**config.mk**
```make
export PLATFORM = ihp-sg13g2
export DESIGN_NAME = jk_bank_driver
export DESIGN_NICKNAME = d
export VERILOG_FILES = /design/src/rtl/jk_bank_driver.sv
export SDC_FILE = /design/constraint.sdc
export NUM_CORES = 1
export LEC_CHECK = 0
export BUFFER_PORTS_ARGS = -buffer_cell sg13g2_buf_1
export CORE_MARGIN = 20
export CORE_UTILIZATION = 30
export DETAILED_ROUTE_END_ITERATION = 10
export PLACE_DENSITY = 0.48
export SLEW_MARGIN = 30
export SYNTH_ARGS = -nofsm -noshare
export SYNTH_HDL_FRONTEND = slang
export SYNTH_SLANG_ARGS = --single-unit
```
**constraint.sdc**
```tcl
create_clock -name CLK -period 0.9 [get_ports CLK]
set_input_delay 0.18 -clock CLK [delete_from_list [all_inputs] [get_ports CLK]]
set_output_delay 0.18 -clock CLK [all_outputs]
set_load 0.05 [all_outputs]
```
**src/rtl/jk_bank_driver.sv**
```systemverilog
// Drives the J/K inputs of an external JK flip-flop bank. It drives for one cycle,
// checks the Q feedback, and retries up to MAX_RETRY times on mismatch.
module jk_bank_driver #(
  parameter int WIDTH         = 4,
  parameter int MAX_RETRY     = 2,
  parameter int TOGGLE_POLICY = 0
) (
  input  logic             CLK,
  input  logic             RESET,
  input  logic             in_valid,
  output logic             in_ready,
  input  logic [WIDTH-1:0] in_target,
  input  logic [WIDTH-1:0] q_fb,
  output logic [WIDTH-1:0] j_out,
  output logic [WIDTH-1:0] k_out,
  output logic             busy,
  output logic             done,
  output logic             err,
  output logic [1:0]       retry_cnt
);

  typedef enum logic [1:0] {IDLE, DRIVE, CHECK} state_t;

  localparam logic [7:0] MAX_RETRY_W = 8'(MAX_RETRY);

  state_t           state_reg;
  logic [WIDTH-1:0] target_reg;
  logic [7:0]       retry_used_reg;
  logic [WIDTH-1:0] exc_target;
  logic [WIDTH-1:0] exc_j;
  logic [WIDTH-1:0] exc_k;
  logic             mismatch;

  // In IDLE the excitation is computed from the word being accepted,
  // otherwise from the latched target (retry path).
  assign exc_target = (state_reg == IDLE) ? in_target : target_reg;
  assign mismatch   = (q_fb != target_reg);
  assign in_ready   = (state_reg == IDLE);
  assign busy       = (state_reg != IDLE);

  genvar gi;
  generate
    for (gi = 0; gi < WIDTH; gi++) begin : g_exc
      logic diff;
      assign diff = exc_target[gi] ^ q_fb[gi];
      if (TOGGLE_POLICY == 0) begin : g_setclr
        assign exc_j[gi] = diff & exc_target[gi];
        assign exc_k[gi] = diff & ~exc_target[gi];
      end else begin : g_toggle
        assign exc_j[gi] = diff;
        assign exc_k[gi] = diff;
      end
    end
  endgenerate

  always_ff @(posedge CLK) begin
    if (RESET) begin
      state_reg      <= IDLE;
      target_reg     <= '0;
      retry_used_reg <= '0;
      retry_cnt      <= '0;
      j_out          <= '0;
      k_out          <= '0;
      done           <= 1'b0;
      err            <= 1'b0;
    end else begin
      done <= 1'b0;
      err  <= 1'b0;
      case (state_reg)
        IDLE: begin
          j_out <= '0;
          k_out <= '0;
          if (in_valid) begin
            target_reg     <= in_target;
            retry_used_reg <= '0;
            retry_cnt      <= '0;
            j_out          <= exc_j;
            k_out          <= exc_k;
            state_reg      <= DRIVE;
          end
        end
        DRIVE: begin
          j_out     <= '0;
          k_out     <= '0;
          state_reg <= CHECK;
        end
        CHECK: begin
          j_out <= '0;
          k_out <= '0;
          if (!mismatch) begin
            done      <= 1'b1;
            state_reg <= IDLE;
          end else if (retry_used_reg < MAX_RETRY_W) begin
            retry_used_reg <= retry_used_reg + 8'd1;
            // The visible count saturates; the internal one keeps counting.
            retry_cnt      <= (retry_cnt == 2'd3) ? 2'd3 : retry_cnt + 2'd1;
            j_out          <= exc_j;
            k_out          <= exc_k;
            state_reg      <= DRIVE;
          end else begin
            err       <= 1'b1;
            state_reg <= IDLE;
          end
        end
        default: begin
          j_out     <= '0;
          k_out     <= '0;
          state_reg <= IDLE;
        end
      endcase
    end
  end

endmodule

```
# Word-level counts from Yosys, hierarchy flattened
# Index checks and enable logic that the tools add are counted.
# word_totals
reg_bits	26
word_cells	67
inputBits	11
output_inout_bits	14
# classes
magnitude_cmp	1
bitwise	18
n_eq_ne	7
n_reduce_logical	7
n_addsub	2
muxes	24
# ops
cell	n
2-to-1 mux 4 bit	7
2-to-1 mux 8 bit	3
case mux 4 bit (2 select lines)	2
case mux 8 bit (2 select lines)	1
2-to-1 mux 2 bit	5
adder 8 x 1 -> 8 bit, second input constant	1
AND 1 bit	8
< comparator 8 x 2 -> 1 bit, second input constant	1
!= test 2 bit, second input constant	3
inverter 1 bit	6
case mux 2 bit (3 select lines)	1
== test 2 bit, second input constant	2
2-to-1 mux 1 bit	4
!= test 4 bit	1
case mux 2 bit (2 select lines)	1
AND reduction 4 bit	1
nonzero test 2 bit	2
bitwise XOR 1 bit	4
OR reduction 3 bit	1
adder 2 x 1 -> 2 bit, second input constant	1
== test 2 x 1 -> 1 bit, second input constant	1
logical NOT 2 bit	1
AND reduction 2 bit	1
OR reduction 2 bit	1

# Depth between registers and ports, before layout
# Gate-level depths: netlist of the first run.
# depth
word_depth	7
ltp_mapped	5
depth_no_buf	4

# Worst setup path after synthesis of the first run
# Ideal clock, no wire load.
# synth_path
kind	register -> output
start	register state_reg[1]
end	output port busy
t_required_ps	720
t_arrival_ps	845
path_buffers	1
stages_incl_launch_ff	4
setup_slack_ps	-125
path_cell_list	dfrbpq_1 > nor2_1 > buf_1 > inv_1
# synth_between
elab_chain_len	1
# synth_rtl
element	line_no	text
start: declaration	26	state_t state_reg;
start signal: assignment	58	state_reg <= IDLE;
start signal: assignment	79	state_reg <= DRIVE;
start signal: assignment	85	state_reg <= CHECK;
nonzero test 2 bit	39	assign busy = (state_reg != IDLE);
end: declaration	16	output logic busy,
# No other way between the ends.

# Worst setup path after layout of the first run
# layout_path
start	register retry_used_reg[6]
end	register retry_cnt[0]
# layout_between
elab_chain_len	3
# layout_rtl
element	line_no	text
start: declaration	28	logic [7:0] retry_used_reg;
start signal: assignment	94	retry_used_reg <= retry_used_reg + 8'd1;
< comparator 8 x 2 -> 1 bit	93	end else if (retry_used_reg < MAX_RETRY_W) begin
!= test 2 bit (no source line)	-	
AND reduction 4 bit (no source line)	-	
end signal: assignment	96	retry_cnt <= (retry_cnt == 2'd3) ? 2'd3 : retry_cnt + 2'd1;
end: declaration	19	output logic [1:0] retry_cnt
# No other way between the ends.
# A chain may end at the register's enable or synchronous reset.

==> results of run 1 <==
==> cell families after synthesis <==
kind of cell,synth area share [%]
buffers and inverters,4.20
XOR/XNOR,2.86
flip-flops,62.7
other,0.357
multiplexers,2.68
AO/OA/AOI/OAI,4.11
AND/OR/NAND/NOR,23.1
==> worst min-delay path, cell delays in order <==
cell	delay, ps
buf_1	60
nand2_1	30
a21oi_1	50
==> worst max path at each step <==
stage	cells after the start	to	startpoint	slack, ps
global route	6	retry_cnt[0]$_SDFFE_PP0P_	retry_used_reg[4]$_SDFFE_PP0P_	-200
floorplan	4	retry_cnt[0]$_SDFFE_PP0P_	retry_used_reg[6]$_SDFFE_PP0P_	-40
CTS	6	retry_cnt[0]$_SDFFE_PP0P_	retry_used_reg[3]$_SDFFE_PP0P_	-120
finish	6	retry_cnt[0]$_SDFFE_PP0P_	retry_used_reg[6]$_SDFFE_PP0P_	-140
global placement	5	retry_used_reg[0]$_SDFFE_PP0P_	q_fb[3]	-220
detailed placement	6	retry_cnt[1]$_SDFFE_PP0P_	q_fb[3]	-210
==> stage by stage <==
| step | util, % | instances |
|---|---|---|
| after CTS | 43.8 | 198 |
| after global routing | 43.9 | 197 |
| after detailed placement | 39.9 | 183 |
| after floorplan | - | 134 |
| after global placement | 39.9 | 183 |
| final | 43.9 | 197 |
==> cell usage after synthesis (all sizes together) <==
master | instances | area (sq um)
a22oi | 1 | 10.8
nand4 | 2 | 21.8
inv | 9 | 49.0
and2 | 13 | 118
nor3 | 7 | 63.5
nor2 | 7 | 54.4
buf | 4 | 36.3
nand2 | 14 | 102
or3 | 1 | 14.5
nand2b | 1 | 9.07
o21ai | 2 | 18.1
dfrbpq | 26 | 1270
tiehi | 1 | 7.26
or4 | 1 | 14.5
nor4 | 4 | 43.5
xnor2 | 4 | 58.1
mux2 | 3 | 54.4
nor2b | 3 | 27.2
a21oi | 6 | 54.4
==> layer usage <==
layer | global-route usage (%) | vias to the layer above | wire length [um]
Metal2 | 9.96 | 355 | 2060
Metal3 | 5.40 | 8 | 1480
Metal1 | - | 524 | -
Metal4 | 0 | 0 | 42
Metal5 | 0 | - | 0
==> power by group <==
| group | internal (W) | switching, W |
|---|---|---|
| clock | 0.000212 | 0.000252 |
| combinational | 0.000120 | 0.000167 |
| sequential | 0.00161 | 0.0000105 |
==> area by class of cell <==
cell class	count	area (sq um)
Timing Repair Buffer	60	504
Inverter	9	50.8
Multi-Input combinational cell	69	755
Fill cell	420	3650
Sequential cell	26	1280
Clock buffer	5	72.6
Clock inverter	2	10.9
Tie cell	26	189
==> what timing repair did <==
item	CTS	global route
pin swaps	14	7
hold endpoints to repair	0	0
setup buffers	8	2
gates resized for setup	17	5
setup endpoints to repair	15	27
==> results.toml, run 1 <==
[clock_network]
clock_path_buffers = 2
cts_buffers = 5
hold_buffers = 0
clkSlewWorstSetupHoldPaths_ps = 50
cts_tree = "built"
cts_root_buffer = "buf_4"
cts_sinks = 26
clock_latency_ps = 200
cts.htree.levels = 2

[grt]
antenna_found_initial = 0
grt_pass1_wl_um = 5850
overflow = 0
grt.total_usage_pct = 3.70
grt_pass1_vias = 980
grt_max_degree = 9

[pwr]
leakagePower_nw = 236
p_total_w = 0.00237
power.density_nw_per_um2 = 828
ir_drop_uv = 4260

[hold_path]
hp-start = "in_target[0]"
min_delay_worst_endpoint = "target_reg[0]$_SDFFE_PP0P_"
holdPathStages = 3
hold_class = "input pin to flip-flop"

[timing]
setup_violations = 13
maxSlewViolCount = 0
slew_headroom_pct = 91.2
drv_fanout = 0
fin_tns_setup_ps = -988
period_share_pct = 115
finalWorstSetupSlack_ps = -135
worstMarginPinSlew_ps = 220
hold_viol = 0
fmaxAchievable_mhz = 966
grt_setup_unrepaired = "yes"
holdWs_ps = 157
final.min_clock_period_ps = 1040
finClkSkew_ps = 2.13

[place]
place_congestion = 0.474
io_buffers = 24
place_ws_ps = -207
dp_hpwl_um = 2770
dpl-instance-area_sq_um = 2600

[routing]
first_iter_violations = 16
drc = 0
drt_first_pass_iters = 4
vias = 887
ant_nets = 0
finalWirelength_um = 3580
viasPerCell = 4.50
wire_per_inst_um = 18.2

[critical_path]
max_stage_delay_ps = 220
required_ps = 990
regToRegStartpoint = "retry_used_reg[6]$_SDFFE_PP0P_"
crit_arrival_ps = 1120
r2r-end = "retry_cnt[0]$_SDFFE_PP0P_"
critical_path_peak_fanout = 3
crit_type = "flip-flop to flip-flop"
critPathLaunchType = "flip-flop"
rrSetupSlack_ps = -140
cp_cell_sequence = "or4_1, buf_1, nor2_2, nand4_1, buf_2, mux2_1"
worst_path_max_delay_cell = "or4_1"
critical_path_buf_inv_count = 2
ff2ff_path_depth = 6
path_delay_family = "simple AND/OR/NAND/NOR gates"
cp-end-kind = "flip-flop"

[floorplanning]
dieWidth_um = 122
taps = 0
ios = 25
dieHeight_um = 122
die-area_sq_um = 14900
rows = 21
coreArea_sq_um = 6520
initial_core_util_pct = 31.2

[cells_and_area]
drive_gt1_share_pct = 17.3
diodes = 0
largest_reg_flops = 8
syn_to_final_growth_pct = 40.9
layout.cells.most_common = "buf_1"
layout_common_cells = "buf_1, tiehi, dfrbpq_1"
fin_nets = 208
stdcell_area_sq_um = 2860

[status]
violations = "negative setup slack"
status = "finished, violations left"

[yosys]
syn_avg_cell_area_sq_um = 18.6
synth_cell_types = 21
seq_area_frac_synth_pct = 62.7
synth_seq_cells = 26
yosysWarnings = 1
synth_cells = 109
synth_area_sq_um = 2030

[job]
maxCapViolCount = 0
No activity file was read; power rests on OpenSTA's default activity.
==> inputs of run 2 (changes only) <==
==> constraint.sdc (replaced) <==
create_clock -name CLK -period 0.9 [get_ports CLK]
set_input_delay 0.09 -clock CLK [delete_from_list [all_inputs] [get_ports CLK]]
set_output_delay 0.09 -clock CLK [all_outputs]
set_load 0.05 [all_outputs]
==> run 2 against run 1 <==
The flow still finishes with violations (negative setup slack). Final cell count increased by 2.5%. Setup slack improved by 26 ps. Largest power group unchanged. Core utilization increased by 0.84 points. First-iteration DRC count decreased by 50%. Power increased by 0.17%. Via count decreased by 0.45%. Cell area increased by 1.9%. Non-clock buffer count increased by 5. Sequential power about the same. Critical path type unchanged. Global-route usage about the same. Register-to-register slack improved by 30 ps.
==> results.toml, run 2 (synthesis gave the netlist of run 1 again) <==
[clock_network]
hold_buffers = 0
cts_buffers = 5
cts_tree = "built"
clock_path_buffers = 2
cts.htree.levels = 2
cts_sinks = 26
clkSlewWorstSetupHoldPaths_ps = 50
clock_latency_ps = 190
cts_root_buffer = "buf_4"

[timing]
final.min_clock_period_ps = 1010
finClkSkew_ps = 2.02
drv_fanout = 0
finalWorstSetupSlack_ps = -109
maxSlewViolCount = 0
worstMarginPinSlew_ps = 225
fmaxAchievable_mhz = 991
setup_violations = 12
period_share_pct = 112
hold_viol = 0
grt_setup_unrepaired = "yes"
slew_headroom_pct = 91.0

[cells_and_area]
seq_area_sq_um = 1280
fin_nets = 213
layout_common_cells = "buf_1, tiehi, dfrbpq_1"
fin_cells = 202
largest_reg_flops = 8
layout.cells.most_common = "buf_1"
nFillCells = 409
syn_to_final_growth_pct = 43.6
drive_gt1_share_pct = 16.8
multiInputGateArea_sq_um = 748
stdcell_area_sq_um = 2920
diodes = 0

[critical_path]
regToRegStartpoint = "retry_used_reg[6]$_SDFFE_PP0P_"
required_ps = 960
crit_type = "flip-flop to flip-flop"
cp_cell_sequence = "or4_1, nor4_2, a22oi_1, buf_2, nor4_2"
r2r-end = "k_out[1]$_SDFF_PP0_"
critical_path_peak_fanout = 4
path_common_cell = "nor4_2"
rrSetupSlack_ps = -110
worst_path_max_delay_cell = "or4_1"
cp-end-kind = "flip-flop"
ff2ff_path_depth = 5
critPathLaunchType = "flip-flop"
max_stage_delay_ps = 220
crit_arrival_ps = 1070

[grt]
grt_use_metal2_pct = 9.28
grt_pass1_vias = 984
overflow = 0
top_usage_layer = "Metal2"
grt_max_degree = 8
grt.total_usage_pct = 3.67
metal4_usage_pct = 0
antenna_found_initial = 0
use_metal3_pct = 5.82
grt_pass1_wl_um = 5830

[floorplanning]
initial_core_util_pct = 31.2
die-area_sq_um = 14900
coreArea_sq_um = 6520
dieWidth_um = 122
taps = 0
rows = 21
dieHeight_um = 122
ios = 25

[pwr]
comb_power_share_pct = 12.8
clockPowerShare_pct = 19.0
power.density_nw_per_um2 = 814
p_sw_w = 0.000417
leakagePower_nw = 235
pwr-share-seq_pct = 68.3
p_total_w = 0.00237
ir_drop_uv = 15300
power.internal_w = 0.00195
swShare_pct = 17.6

[job]
maxCapViolCount = 0

[hold_path]
holdPathStages = 2
min_delay_worst_endpoint = "j_out[0]$_SDFF_PP0_"
hp-start = "q_fb[0]"
hold_class = "input pin to flip-flop"

[status]
violations = "negative setup slack"
status = "finished, violations left"

[place]
dpl-instance-area_sq_um = 2620
io_buffers = 24
dp_cells = 187
place_congestion = 0.473
dp_hpwl_um = 2770

[routing]
wire_per_inst_um = 17.6
metal2_length_um = 2030
first_iter_violations = 8
metal4_length_um = 9
vias = 883
finalWirelength_um = 3550
drc = 0
wl_metal3_um = 1510
ant_nets = 0
drt_first_pass_iters = 4
viasPerCell = 4.37
run 2: per-stage QoR:
step                      hold slack, ps  setup WS [ps]  util, %  TNS, ps
after floorplan                      149          -35.1        -     -174
after CTS                           56.8           -122     43.3    -1230
final                               73.1           -109     44.8    -1040
after global placement               271           -132     40.2    -1460
after detailed placement             269           -153     40.2    -1690
after global routing                69.0           -194     44.8    -1990
run 2: layer usage:
metal	share of wire (%)	up-vias
Metal1	-	538
Metal2	57	341
Metal3	43	4
Metal4	0.25	0
Metal5	0	-
run 2: layout make-up:
| cell class | count | share of cell area, % |
|---|---|---|
| tie cells | 26 | 6.47 |
| repair buffers | 65 | 19.2 |
| clock buffers | 5 | 2.49 |
| clock inverters | 2 | 0.373 |
| inverters | 9 | 1.87 |
| flip-flops and latches | 26 | 43.9 |
| multi-input cells | 69 | 25.6 |
run 2: power by group through the flow:
stage          sequential [W]  clock, W  combinational (W)
2_1_floorplan         0.00166         0           0.000125
3_3_place_gp          0.00164         0           0.000242
3_5_place_dp          0.00164         0           0.000243
4_1_cts               0.00161  0.000481           0.000274
5_1_grt               0.00162  0.000518           0.000333
6_report              0.00162  0.000450           0.000303
run 2: timing repair:
action	in CTS	in global routing
gates resized for setup	11	17
pin swaps	12	11
endpoints found under the setup margin	16	23
cloned	0	0
setup buffers	7	4
run 2: worst max-delay path by stage:
stage                                      endpoint                      startpoint  slack, ps  cells past startpoint
after CTS                       k_out[0]$_SDFF_PP0_  retry_used_reg[3]$_SDFFE_PP0P_       -120                      5
final                           k_out[1]$_SDFF_PP0_  retry_used_reg[6]$_SDFFE_PP0P_       -110                      5
after floorplan           retry_cnt[0]$_SDFFE_PP0P_  retry_used_reg[6]$_SDFFE_PP0P_        -40                      4
after global routing            j_out[2]$_SDFF_PP0_      target_reg[2]$_SDFFE_PP0P_       -190                      7
after global placement          k_out[0]$_SDFF_PP0_      target_reg[2]$_SDFFE_PP0P_       -130                      5
after detailed placement        k_out[3]$_SDFF_PP0_      target_reg[2]$_SDFFE_PP0P_       -150                      5
run 2: worst max-delay path: cells and delay by family, from the launching register on:
family / cells / cell delay [ps]
and+or+nand+nor: 3 / 440
buffers and inverters: 1 / 130
AOI/OAI and AO/OA: 1 / 120
DFF: 1 / 180
==> inputs of run 3 (changes only) <==
--- a/config.mk
+++ b/config.mk
@@ -6,10 +6,11 @@
 export NUM_CORES = 1
 export LEC_CHECK = 0
 export BUFFER_PORTS_ARGS = -buffer_cell sg13g2_buf_1
-export CORE_MARGIN = 20
+export CORE_MARGIN = 17
 export CORE_UTILIZATION = 30
 export DETAILED_ROUTE_END_ITERATION = 10
 export PLACE_DENSITY = 0.48
+export SKIP_LAST_GASP = 1
 export SLEW_MARGIN = 30
 export SYNTH_ARGS = -nofsm -noshare
 export SYNTH_HDL_FRONTEND = slang
==> run 3 against run 2 <==
The flow still finishes with violations (negative setup slack). Core utilization is 0.49 points higher. Count of clock-buffer cells in the layout did not move. Register-to-register slack worse by 40 ps. First-iteration DRC count rose to 6.1 times the previous value. Largest power group unchanged. Final cell count rose by 2.5%. Maximum frequency shrank 3.6%. Via count is 5.9% higher. Clock skew increased by 3.2 ps. Non-clock buffer count up 5. Highest routed layer unchanged. Critical path depth up 2.
==> results.toml, run 3 (synthesis gave the netlist of run 1 again) <==
[pwr]
power.internal_w = 0.00194
power.density_nw_per_um2 = 808
comb_power_share_pct = 12.3
leakagePower_nw = 230
swShare_pct = 17.9
p_sw_w = 0.000423
pwr-share-seq_pct = 68.2
clockPowerShare_pct = 19.5
ir_drop_uv = 7340
p_total_w = 0.00237

[floorplanning]
rows = 21
die-area_sq_um = 13500
initial_core_util_pct = 31.3
taps = 0
ios = 25
coreArea_sq_um = 6480
dieWidth_um = 116
dieHeight_um = 116

[cells_and_area]
layout.cells.most_common = "buf_1"
largest_reg_flops = 8
layout_common_cells = "buf_1, dfrbpq_1, tiehi"
syn_to_final_growth_pct = 44.3
nFillCells = 414
diodes = 0
fin_nets = 218
drive_gt1_share_pct = 14.5
stdcell_area_sq_um = 2930
fin_cells = 207

[job]
maxCapViolCount = 0

[timing]
setup_violations = 14
final.min_clock_period_ps = 1050
worstMarginPinSlew_ps = 227
fin_tns_setup_ps = -1540
finClkSkew_ps = 5.21
slew_headroom_pct = 90.9
fmaxAchievable_mhz = 955
maxSlewViolCount = 0
drv_fanout = 0
hold_viol = 0
holdWs_ps = 71.1
period_share_pct = 116
grt_setup_unrepaired = "yes"
finalWorstSetupSlack_ps = -147

[critical_path]
critPathLaunchType = "flip-flop"
critical_path_buf_inv_count = 3
cp_cell_sequence = "or3_2, buf_1, nor4_2, a22oi_1, buf_2, buf_4, nor3_2"
cp-end-kind = "flip-flop"
crit_arrival_ps = 1120
path_delay_family = "simple AND/OR/NAND/NOR gates"
crit_type = "flip-flop to flip-flop"
critical_path_peak_fanout = 5
required_ps = 970
worst_path_max_delay_cell = "dfrbpq_1"
max_stage_delay_ps = 190

[routing]
metal4_length_um = 32
drt_first_pass_iters = 4
drc = 0
finalWirelength_um = 3420
ant_nets = 0
metal2_length_um = 1830
vias = 935
first_iter_violations = 49
viasPerCell = 4.52
wl_metal3_um = 1560
wire_per_inst_um = 16.5

[clock_network]
cts_root_buffer = "buf_4"
cts_tree = "built"
cts.htree.levels = 2
clock_latency_ps = 190
hold_buffers = 0
clock_path_buffers = 2
cts_buffers = 5
cts_sinks = 26
clkSlewWorstSetupHoldPaths_ps = 50

[grt]
grt_pass1_wl_um = 5770
grt.total_usage_pct = 3.85
overflow = 0
antenna_found_initial = 0
grt_max_degree = 9
grt_pass1_vias = 978

[hold_path]
hold_class = "input pin to flip-flop"

[status]
violations = "negative setup slack"
status = "finished, violations left"

[place]
dp_hpwl_um = 2610
dpl-instance-area_sq_um = 2620
place_congestion = 0.492
dp_cells = 184
io_buffers = 24
[run 3: cell count changes in the layout (fill, tap and decap cells not counted), sizes merged]
cell	previous run	this run
buf	70	75
[run 3: path summary, 6_finish.rpt]
kind | from | to | slack, ps | cells after the start
worst min-delay path | q_fb[1] | j_out[1]$_SDFF_PP0_ | 70 | 2
worst max-delay path | retry_used_reg[1]$_SDFFE_PP0P_ | j_out[0]$_SDFF_PP0_ | -150 | 7
worst min register to register | retry_cnt[1]$_SDFFE_PP0P_ | retry_cnt[1]$_SDFFE_PP0P_ | 300 | 2
worst max register to register | retry_used_reg[1]$_SDFFE_PP0P_ | j_out[0]$_SDFF_PP0_ | -150 | 7
[run 3: cell type report]
cell class	instances	area, sq um	area share (%)
sequential	26	1270	43.5
multi-input combinational	69	744	25.4
timing repair buffer	70	590	20.1
tie	26	189	6.44
clock buffer	5	72.6	2.48
inverter	9	50.8	1.73
clock inverter	2	10.9	0.372
[run 3: repair_timing]
item                                    CTS  global route
endpoints found under the setup margin   19            19
gates resized for setup                   9             7
setup buffers                            11             7
pin swaps                                 9             5
[run 3: power groups by stage]
stage / combinational [W] / clock [W] / sequential (W)
after floorplan: 0.000125 / 0 / 0.00166
after global placement: 0.000242 / 0 / 0.00164
after detailed placement: 0.000242 / 0 / 0.00164
after CTS: 0.000275 / 0.000483 / 0.00161
after global routing: 0.000323 / 0.000529 / 0.00161
final: 0.000292 / 0.000461 / 0.00161
[run 3: layer usage]
layer | up-vias | track usage, % | share of wire [%]
Metal1 | 545 | - | -
Metal2 | 380 | 9.68 | 54
Metal3 | 10 | 6.16 | 46
Metal4 | 0 | 0 | 0.93
Metal5 | - | 0 | 0
[run 3: metrics by stage]
stage	setup WS [ps]	utilization [%]
6_report	-147	45.2
5_1_grt	-228	45.2
4_1_cts	-156	44.1
3_5_place_dp	-167	40.4
3_3_place_gp	-156	40.4
2_1_floorplan	-35.1	-
